## src/rtl/systolic_drain.sv

```systemverilog
// Bottom-edge collector for the systolic array: de-skews the staggered PE outputs into
// whole rows and queues them in a small FIFO drained over a valid/ready handshake.
module systolic_drain #(
  parameter int unsigned N        = 4,
  parameter int unsigned M        = 4,
  parameter int unsigned NUM_BITS = 8,
  parameter int unsigned DEPTH    = 4
) (
  input  logic                  clk_i,
  input  logic                  rst_i,
  input  logic                  start_i,
  input  logic [N*NUM_BITS-1:0] col_i,
  output logic [N*NUM_BITS-1:0] row_o,
  output logic                  row_valid_o,
  input  logic                  row_ready_i,
  output logic                  busy_o,
  output logic                  overflow_o
);

  localparam int unsigned W     = N * NUM_BITS;
  localparam int unsigned FillW = (N > 1) ? $clog2(N) : 1;
  localparam int unsigned RowW  = $clog2(M + 1);
  localparam int unsigned PtrW  = $clog2(DEPTH);
  localparam int unsigned CntW  = $clog2(DEPTH + 1);

  localparam logic [FillW-1:0] FillLast = FillW'((N > 1) ? N - 2 : 0);
  localparam logic [RowW-1:0]  RowLast  = RowW'(M - 1);
  localparam logic [CntW-1:0]  CntFull  = CntW'(DEPTH);

  localparam logic [1:0] ST_IDLE    = 2'd0;
  localparam logic [1:0] ST_FILL    = 2'd1;
  localparam logic [1:0] ST_CAPTURE = 2'd2;

  logic [W-1:0] w_aligned;

  // Column c is delayed N-1-c cycles so every column of a row lines up with column N-1.
  for (genvar c = 0; c < N; c++) begin : g_col
    localparam int Stages = int'(N) - 1 - c;
    if (Stages == 0) begin : g_comb
      assign w_aligned[c*NUM_BITS +: NUM_BITS] = col_i[c*NUM_BITS +: NUM_BITS];
    end else begin : g_dly
      logic [NUM_BITS-1:0] r_dly [Stages];
      always_ff @(posedge clk_i or posedge rst_i) begin
        if (rst_i) begin
          for (int s = 0; s < Stages; s++) begin
            r_dly[s] <= '0;
          end
        end else begin
          r_dly[0] <= col_i[c*NUM_BITS +: NUM_BITS];
          for (int s = 1; s < Stages; s++) begin
            r_dly[s] <= r_dly[s-1];
          end
        end
      end
      assign w_aligned[c*NUM_BITS +: NUM_BITS] = r_dly[Stages-1];
    end
  end

  logic [1:0]       r_state, w_state_nxt;
  logic [FillW-1:0] r_fill_cnt, w_fill_nxt;
  logic [RowW-1:0]  r_row_cnt, w_row_nxt;

  always_comb begin
    w_state_nxt = r_state;
    w_fill_nxt  = r_fill_cnt;
    w_row_nxt   = r_row_cnt;
    case (r_state)
      ST_IDLE: begin
        if (start_i) begin
          w_fill_nxt  = '0;
          w_row_nxt   = '0;
          w_state_nxt = (N == 1) ? ST_CAPTURE : ST_FILL;
        end
      end
      ST_FILL: begin
        if (r_fill_cnt == FillLast) begin
          w_state_nxt = ST_CAPTURE;
          w_row_nxt   = '0;
        end else begin
          w_fill_nxt = r_fill_cnt + 1'b1;
        end
      end
      ST_CAPTURE: begin
        if (r_row_cnt == RowLast) begin
          w_state_nxt = ST_IDLE;
        end else begin
          w_row_nxt = r_row_cnt + 1'b1;
        end
      end
      default: w_state_nxt = ST_IDLE;
    endcase
  end

  always_ff @(posedge clk_i or posedge rst_i) begin
    if (rst_i) begin
      r_state    <= ST_IDLE;
      r_fill_cnt <= '0;
      r_row_cnt  <= '0;
    end else begin
      r_state    <= w_state_nxt;
      r_fill_cnt <= w_fill_nxt;
      r_row_cnt  <= w_row_nxt;
    end
  end

  logic [W-1:0]    r_mem [DEPTH];
  logic [PtrW-1:0] r_wr_ptr, r_rd_ptr;
  logic [CntW-1:0] r_count;
  logic            r_overflow;
  logic            w_push, w_pop, w_push_ok;

  assign w_push    = (r_state == ST_CAPTURE);
  assign w_pop     = (r_count != '0) && row_ready_i;
  // A full FIFO still takes the row when the head leaves in the same cycle.
  assign w_push_ok = w_push && ((r_count != CntFull) || w_pop);

  always_ff @(posedge clk_i or posedge rst_i) begin
    if (rst_i) begin
      r_wr_ptr   <= '0;
      r_rd_ptr   <= '0;
      r_count    <= '0;
      r_overflow <= 1'b0;
    end else begin
      if (w_push_ok) r_wr_ptr <= r_wr_ptr + 1'b1;
      if (w_pop) r_rd_ptr <= r_rd_ptr + 1'b1;
      r_count <= r_count + CntW'(w_push_ok) - CntW'(w_pop);
      if (w_push && !w_push_ok) r_overflow <= 1'b1;
    end
  end

  always_ff @(posedge clk_i) begin
    if (w_push_ok) r_mem[r_wr_ptr] <= w_aligned;
  end

  assign row_valid_o = (r_count != '0);
  assign row_o       = row_valid_o ? r_mem[r_rd_ptr] : '0;
  assign busy_o      = (r_state != ST_IDLE);
  assign overflow_o  = r_overflow;

endmodule

```

## config.mk

```make
export PLATFORM = ihp-sg13g2
export DESIGN_NAME = systolic_drain
export DESIGN_NICKNAME = d
export VERILOG_FILES = /design/src/rtl/systolic_drain.sv
export SDC_FILE = /design/constraint.sdc
export NUM_CORES = 1
export LEC_CHECK = 0
export BUFFER_PORTS_ARGS = -buffer_cell sg13g2_buf_1
export CAP_MARGIN = 25
export CORE_MARGIN = 35
export CORE_UTILIZATION = 35
export CTS_BUF_LIST = sg13g2_buf_4 sg13g2_buf_8 sg13g2_buf_16
export CTS_CLUSTER_DIAMETER = 60
export DETAILED_ROUTE_END_ITERATION = 10
export SKIP_LAST_GASP = 1
export SLEW_MARGIN = 0
export SYNTH_ARGS = -nofsm -noshare
export SYNTH_HDL_FRONTEND = slang
export SYNTH_SLANG_ARGS = --single-unit
```

## constraint.sdc

```tcl
create_clock -name clk_i -period 1.55 [get_ports clk_i]
set_clock_uncertainty 0.05 [all_clocks]
set_input_delay 0.2325 -clock clk_i [delete_from_list [all_inputs] [get_ports clk_i]]
set_output_delay 0.2325 -clock clk_i [all_outputs]
set_load 0.01 [all_outputs]
```

==> results of run 1 <==
report_power, final:
part / internal, mW / switching, mW / total (mW)
Sequential: 8.74 / 0.576 / 9.32
Combinational: 2.91 / 1.44 / 4.35
Clock: 3.06 / 1.47 / 4.54
Total: 14.7 / 3.49 / 18.2
cell usage after synthesis (all sizes together):
master / instances / area (µm²)
or2: 1 / 9.072
a22oi: 2 / 21.70
buf: 35 / 680.4
tiehi: 1 / 7.258
inv: 10 / 54.43
nand3b: 2 / 25.40
and2: 3 / 27.22
and4: 1 / 14.52
nand2: 8 / 61.69
nand3: 6 / 54.43
dfrbpq: 191 / 9357
mux4: 32 / 1219
nor2: 3 / 25.40
a221oi: 2 / 29.03
a21o: 2 / 25.40
nand2b: 3 / 32.66
o21ai: 8 / 72.58
nand4: 1 / 10.89
nor3: 2 / 25.40
a21oi: 7 / 68.95
xnor2: 5 / 72.58
mux2: 129 / 2341
nor2b: 40 / 370.1
logic make-up after synthesis:
kind of cell / after synthesis
flops: 191
mux: 161
simple gates: 70
buf+inv: 45
compound gates: 21
xor+xnor: 5
other cells: 1
timing repair:
action,in CTS,in global routing
hold endpoints to repair,24,0
endpoints found under the setup margin,27,29
hold buffers,24,0
pin swaps,0,1
cloned,0,0
gates resized for setup,31,31
setup buffers,3,1
registers in the layout (all words and copies together) (netlist names):
signal and flops:
r_rd_ptr 2, r_count 3, g_col.g_dly.r_dly 48, overflow_o 1
r_fill_cnt 2, r_row_cnt 3, r_state 2, r_mem 128
r_wr_ptr 2
layout make-up:
class | instances | area share
Sequential cell | 191 | 0.5107
Multi-Input combinational cell | 257 | 0.2474
Timing Repair Buffer | 161 | 0.1058
Clock buffer | 49 | 0.08205
Tie cell | 128 | 0.05067
Inverter | 10 | 0.003068
Clock inverter | 1 | 0.0002969
stage by stage:
step	hold WS, ps	TNS (ps)	instance area (µm²)
floorplan	133.6	0	15530
global placement	134.2	0	15970
detailed placement	134.2	0	15970
CTS	29.21	-72.62	18090
global route	30.09	-379.8	18330
finish	48.92	0	18330
metal layers:
| layer | vias up | part of all wire | track usage | routed length, µm |
|---|---|---|---|---|
| Metal3 | 23 | 0.48 | 0.07521 | 11360 |
| Metal5 | - | 0 | 0 | 0 |
| Metal1 | 2426 | - | - | - |
| Metal4 | 0 | 0.0041 | 0 | 98 |
| Metal2 | 1887 | 0.52 | 0.09611 | 12390 |
how the worst max path moves through the flow:
stage | startpoint | end | slack [ps] | cells after the start
after floorplan | row_ready_i | r_mem[1][10] | 450 | 7
after global placement | r_rd_ptr[0] | row_o[7] | 240 | 4
after detailed placement | r_count[2] | r_mem[3][31] | 230 | 6
after CTS | r_rd_ptr[0] | row_o[15] | -20 | 5
after global routing | r_rd_ptr[0] | row_o[7] | -30 | 4
final | r_rd_ptr[0] | row_o[20] | 50 | 5
==> run summary, run 1 <==
Nature of the critical path startpoint: flip-flop
Cell count of the worst hold path: 2
Starting density of the core: 0.3574
Clock root cell: buf_8
Commonest cells after routing, fill and taps aside: dfrbpq_1, mux2_1, tiehi
Nets@finish: 834
Crit path largest cell delay: 260 ps
Commonest non-fill, non-tap cell in the layout: dfrbpq_1
PnR worst setup slack: 51.63 ps
Core Rows: 53
Post-synthesis simple-gate area fraction: 0.04497
Required time worst endpoint: 1270 ps
Total of max-cap violations: 0
CTS Sinks: 191
CORE AREA: 40,870 µm²
Mux cell area share after synthesis: 0.2437
Tap cell count: 0
Cell variety after synth: 33
Die width: 274.3 µm
Slew @ Worst Pin: 296.3 ps
Max FO, Critical Path: 7
Lkg Pwr: 1557 nW
DR vias/cell: 5.440
Worst path most repeated cell: buf_16
Post-route clock period utilization: 0.9667
Largest net degree at the start of global routing: 17
Setup violations, final: 0
Post-synthesis cell count: 494
Crit path kind: reg -> out
Pre-CTS setup slack: 225.0 ps
Worst-Skew Late Latency: 370 ps
DRT iter0 DRCs: 148
Total track usage: 0.04239
R2R setup slack: 270 ps
RSZ-0062 raised after global routing: true
Final Critical Period: 1498 ps
Post-synthesis xor/xnor area fraction: 0.004969
Max-fanout violation count: 1
Clk pin slew, worst setup/hold paths: 30 ps
CP endpoint kind: primary output
Final Hold Vio Count: 0
R2R depth: 5
Failing checks: max-fanout violations
Inst Count DP: 719
Rel. slew slack: 0.8818
Main combinational cell family by area after synthesis: multiplexers
PwrDens: 993.1 nW/µm²
Routed WL: 23,850 µm
Initial antenna violation count: 0
FMAX: 0.6674 GHz
First-pass GRT wire length: 36,360 µm
Overflow after GRT: 0
Residual DRC: 0
Post-synthesis register bit count: 191
Clock buffer count from CTS: 49
Sequential area share after synthesis: 0.6406
Filler Cells Inserted: 2,274
Tot Pwr: 18.21 mW
Overall die area: 75,230 µm²
Largest delay share family, worst path: buffers and inverters
Sequential cell area: 9362 µm²
Crit path DAT: 1220 ps
DP HPWL: 17,700 µm
Multi-input gate area: 4536 µm²
Hold crit path type: in -> reg
Worst r2r src: r_state[1]
Crit path cell chain: buf_16, buf_16, mux4_1, nor2b_1, buf_2
GPL Wtd Cong: 0.5059
Post-Syn Area: 14,610 µm²
Synth-to-Final Area Change: 25.52%
DR WL/cell: 29.92 µm
I/O pin count: 71
Avg Inst Size Synth: 29.57 µm²
DR pass1 iterations: 4
Buf/Inv on CP: 3
Utilization after layout: 0.4486
Non-Filler Instances: 797
Slew Limit Fails: 0
H-tree Lvls: 5
Max IR drop VDD: 10.70 mV
Vias in the first global route: 5,075
FF-to-FF End: r_mem[1][14]
CTS max path bufs: 3
CTS tree: done
Slowest-stage cell, CP: dfrbpq_2
Number of diodes: 0
Die height: 274.3 µm
Complex-gate fraction of the synthesized area: 0.01490
Synth warn: 1
Vias: 4,336
Hold endpoint: r_mem[2][25]
Final ANT Viol Nets: 0
IO Port Bufs: 70
Status: finished with violations
Min-delay src: col_i[25]
Share of cells above drive strength 1: 0.1493
Note: power is estimated with default switching activity, not from simulation.
==> run 2, diff against run 1 <==
- CORE_MARGIN: 35 -> not set
==> run 2 against run 1 <==
The run still ends with max-fanout violations unresolved. Via count rose by 2.0%. Hold slack improved by 3.1 ps. Die area fell by 24%. Cell count did not move. Combinational power fell by 5.5%. Routed wire length fell by 4.6%. Clock power barely moved. Sequential cell count did not move. Worst setup slack improved by 9.8 ps. Count of clock-buffer cells in the layout did not move. Largest cell class unchanged. Largest power group unchanged.
==> run summary, run 2 (same netlist as run 1, synthesis figures left out) <==
Starting density of the core: 0.3574
Crit path from: r_rd_ptr[0]
Non-Filler Instances: 797
Share of cells above drive strength 1: 0.1292
Final ANT Viol Nets: 0
Overall die area: 57,250 µm²
Clock buffer count from CTS: 49
Status: finished with violations
Post-route clock period utilization: 0.9604
FMAX: 0.6718 GHz
Sw Pwr: 3.465 mW
Clock root cell: buf_8
Final Critical Period: 1489 ps
Total of max-cap violations: 0
Nature of the critical path startpoint: flip-flop
Inst Count DP: 715
Rel. slew slack: 0.8934
Nets@finish: 834
CTS Sinks: 191
Required time worst endpoint: 1270 ps
Setup violations, final: 0
Clk pin slew, worst setup/hold paths: 30 ps
Metal4 wire len: 66 µm
Biggest register: r_mem
Tap cell count: 0
Non-Filler Cell Area, Final: 18,130 µm²
I/O pin count: 71
Vias in the first global route: 4,994
Sw frac: 0.1932
GPL Wtd Cong: 0.4838
Min-delay src: col_i[28]
Filler Cells Inserted: 2,316
FF-to-FF End: r_mem[3][29]
Wire length on Metal2: 11,850 µm
Slew Limit Fails: 0
DRT iter0 DRCs: 156
DR WL/cell: 28.55 µm
Worst-Skew Late Latency: 370 ps
DR vias/cell: 5.548
Slew @ Worst Pin: 267.2 ps
IO Port Bufs: 70
Die width: 239.3 µm
Die height: 239.3 µm
CP endpoint kind: primary output
Max IR drop VDD: 9.783 mV
Commonest cells after routing, fill and taps aside: dfrbpq_1, mux2_1, tiehi
PwrDens: 989.1 nW/µm²
Max reg flops: 128
Worst setup path end: row_o[1]
Crit path DAT: 1210 ps
R2R depth: 6
Max FO, Critical Path: 6
Largest net degree at the start of global routing: 17
CTS max path bufs: 3
Failing checks: max-fanout violations
Comb power frac: 0.229
Total track usage: 0.05454
Lkg Pwr: 1555 nW
R2R setup slack: 140 ps
Overflow after GRT: 0
DR pass1 iterations: 4
Multi-input gate area: 4520 µm²
Metal3 wire length: 10,840 µm
RSZ-0062 raised after global routing: true
Share of power burned in registers: 0.518
H-tree Lvls: 5
Number of diodes: 0
Routed WL: 22,750 µm
Worst r2r src: r_state[1]
Clock network power share: 0.253
Sequential cell area: 9362 µm²
Final Hold Vio Count: 0
CORE AREA: 40,870 µm²
Largest regs: r_mem x128, g_col.g_dly.r_dly x48
Core Rows: 53
Commonest non-fill, non-tap cell in the layout: dfrbpq_1
Crit path kind: reg -> out
Initial antenna violation count: 0
DP HPWL: 16,270 µm
Max-fanout violation count: 1
CTS tree: done
Vias: 4,422
Hold crit path type: in -> reg
Cell Area, Placed: 15,940 µm²
Residual DRC: 0
Cell internal pwr: 14.47 mW
First-pass GRT wire length: 35,780 µm
Synth-to-Final Area Change: 24.16%
run 2: cell count changes in the layout (fill, tap and decap cells not counted), moves of 4 or more:
cell and change:
buf_1 +12, nor2b_1 +5, buf_2 -14, buf_8 +5
buf_4 +4, buf_16 -7, nor2b_2 -5
run 2: layout make-up:
cell class / count / share of cell area
Timing Repair Buffer: 161 / 0.09695
Clock buffer: 49 / 0.08294
Clock inverter: 1 / 0.0003002
Sequential cell: 191 / 0.5163
Multi-Input combinational cell: 257 / 0.2492
Inverter: 10 / 0.003102
Tie cell: 128 / 0.05123
run 2: routing by layer:
metal   global-route usage  part of all wire  vias to the layer above
Metal5                   0                 0                        -
Metal4                   0            0.0029                        0
Metal3             0.09477              0.48                       20
Metal2              0.1262              0.52                     1955
Metal1                   -                 -                     2447
run 2: power by group through the flow:
stage               Clock, mW  Combinational (mW)  Sequential [mW]
global placement            0                3.73             9.33
floorplan                   0                3.11             9.11
finish                   4.54                4.11             9.29
global route             4.82                4.45             9.42
CTS                      4.62                4.04             9.30
detailed placement          0                3.76             9.34
run 2: how the worst min path moves through the flow:
stage	to	slack, ps	depth (start not counted)
after detailed placement	g_col[0].g_dly.r_dly[11]	130	0
after global placement	g_col[0].g_dly.r_dly[15]	130	0
after floorplan	g_col[0].g_dly.r_dly[0]	130	0
after global routing	r_mem[1][25]	20	2
final	r_mem[2][28]	50	2
after CTS	r_mem[1][28]	20	2
run 2: timing repair:
action | in CTS | in global routing
endpoints found under the setup margin | 32 | 59
pin swaps | 1 | 2
hold endpoints to repair | 24 | 0
hold buffers | 24 | 0
resized for setup | 26 | 18
setup buffers | 2 | 6
run 2: metrics by stage:
step / setup TNS, ps / setup slack (ps) / util / power, mW / hold WS [ps]
floorplan: 0 / 446.5 / - / 12.21 / 133.6
global placement: -1115 / -49.97 / 0.3900 / 13.05 / 133.8
detailed placement: -691.9 / -44.11 / 0.3900 / 13.11 / 134.2
CTS: 0 / 0.8595 / 0.4402 / 17.96 / 23.16
global route: -51.53 / -29.88 / 0.4437 / 18.69 / 19.03
finish: 0 / 61.42 / 0.4437 / 17.94 / 52.01
run 2: worst max-delay path, stage by stage, from the launching register on:
cell,delay (ps)
dfrbpq_2,220
buf_4,160
mux4_1,270
nor2b_2,110
buf_1,90
==> run 3, diff against run 2 <==
- RECOVER_POWER: not set -> 50
- clock period: 1.55 -> 1.83 ns (I/O delays scaled with it)
==> run 3 against run 2 <==
Cell count decreased by 1.5%. Largest power group unchanged. Sequential power decreased by 15%. Final area decreased by 2.3%. Highest routed layer unchanged. Power decreased by 17%. First-iteration DRC count decreased by 7.1%. The flow still finishes with violations (max-fanout violations).
==> run summary, run 3 (same netlist as run 1, synthesis figures left out) <==
Residual DRC: 0
Die width: 239.3 µm
Synth-to-Final Area Change: 21.25%
Largest regs: r_mem x128, g_col.g_dly.r_dly x48
Final Hold Vio Count: 0
Clock buffer count from CTS: 49
DR vias/cell: 5.535
CTS Sinks: 191
Overflow after GRT: 0
Tot Pwr: 14.80 mW
Final Critical Period: 1716 ps
Commonest non-fill, non-tap cell in the layout: dfrbpq_1
IO Port Bufs: 70
Vias: 4,345
First-pass GRT wire length: 34,290 µm
CTS tree: done
Crit path DAT: 1390 ps
Final ANT Viol Nets: 0
PwrDens: 835.8 nW/µm²
Crit path depth: 5
Cell count of the worst hold path: 2
Crit path largest cell delay: 270 ps
CTS max path bufs: 3
DRT iter0 DRCs: 145
Nets@finish: 822
Buf/Inv on CP: 3
Hold crit path type: in -> reg
Max FO, Critical Path: 5
Setup TNS: 0 ps
Slew Limit Fails: 0
Starting density of the core: 0.3574
I/O pin count: 71
Metal3 wire length: 10,560 µm
Worst path most repeated cell: buf_2
Setup violations, final: 0
Worst-Skew Late Latency: 370 ps
Rel. slew slack: 0.8004
R2R setup slack: 160 ps
FMAX: 0.5828 GHz
Status: finished with violations
R2R depth: 5
Overall die area: 57,250 µm²
DR pass1 iterations: 4
Slowest-stage cell, CP: mux4_1
Post-CTS Setup Bufs: 0
Largest net degree at the start of global routing: 17
Failing checks: max-fanout violations
DP HPWL: 16,350 µm
Share of cells above drive strength 1: 0.08917
H-tree Lvls: 5
Core Rows: 53
Total track usage: 0.05282
CORE AREA: 40,870 µm²
Total of max-cap violations: 0
Commonest cells after routing, fill and taps aside: dfrbpq_1, mux2_1, tiehi
Tap cell count: 0
Biggest register: r_mem
DR WL/cell: 28.36 µm
Clock root cell: buf_8
RSZ-0062 raised after global routing: false
Die height: 239.3 µm
Required time worst endpoint: 1510 ps
Max IR drop VDD: 10.48 mV
Nature of the critical path startpoint: flip-flop
GPL Wtd Cong: 0.4937
Metal4 wire len: 110 µm
Wire length on Metal2: 11,600 µm
Lkg Pwr: 1567 nW
Initial antenna violation count: 0
Clk pin slew, worst setup/hold paths: 30 ps
Number of diodes: 0
Max-fanout violation count: 1
Slew @ Worst Pin: 500.4 ps
Filler Cells Inserted: 2,353
Crit path kind: reg -> out
CP endpoint kind: primary output
Routed WL: 22,260 µm
Vias in the first global route: 4,927
Crit path cell chain: buf_2, buf_2, mux4_1, nor2b_1, buf_1
Largest delay share family, worst path: buffers and inverters
Post-route clock period utilization: 0.9376
Max reg flops: 128
run 3: through the flow:
stage | utilization | std cells | cell area [µm²] | setup WS [ps] | hold slack (ps)
global route | 0.4333 | 785 | 17710 | 1.924 | 62.39
detailed placement | 0.3875 | 711 | 15840 | 292.3 | 134.2
floorplan | - | 621 | 15530 | 193.4 | 133.6
finish | 0.4333 | 785 | 17710 | 114.1 | 83.71
global placement | 0.3875 | 711 | 15840 | 371.5 | 134.0
CTS | 0.4341 | 785 | 17740 | 6.169 | 66.46
run 3: area by class of cell:
class                      count  area, µm²  area share
clock buffer                  49       1504     0.08493
timing repair buffer         149       1375     0.07766
sequential                   191       9357      0.5283
inverter                      10      54.43    0.003073
tie                          128      929.0     0.05245
clock inverter                 1      5.443   0.0003073
multi-input combinational    257       4485      0.2533
run 3: timing repair:
action,4_1_cts,5_1_grt
setup endpoints to repair,2,21
hold buffers,24,0
gates cloned,0,0
hold endpoints to repair,24,0
resized for setup,2,4
run 3: path summary, 6_finish.rpt:
check | startpoint | end
hold / removal | col_i[27] | r_mem[3][27]
setup / recovery | r_rd_ptr[0] | row_o[12]
min in group asynchronous | rst_i | r_row_cnt[1]
hold reg to reg | g_col[0].g_dly.r_dly[13] | g_col[0].g_dly.r_dly[5]
setup reg to reg | r_state[0] | r_mem[2][29]
max in group asynchronous | rst_i | g_col[0].g_dly.r_dly[21]
run 3: worst register-to-register path: stages, from the launching register on:
cell and delay (ps):
dfrbpq_1 220, nand2b_1 240, a21oi_1 190, nand3_1 460, buf_4 240, mux2_1 150
run 3: power by group:
part           total (mW)  internal (mW)  switching, mW
registers            7.88           7.40          0.478
clock network        3.86           2.60           1.26
logic                3.07           1.98           1.09
run 3: routing by layer:
| layer | part of all wire | GRT usage | vias to the layer above |
|---|---|---|---|
| Metal5 | 0 | 0 | - |
| Metal1 | - | - | 2419 |
| Metal4 | 0.0049 | 0 | 0 |
| Metal2 | 0.52 | 0.1203 | 1907 |
| Metal3 | 0.47 | 0.09329 | 19 |
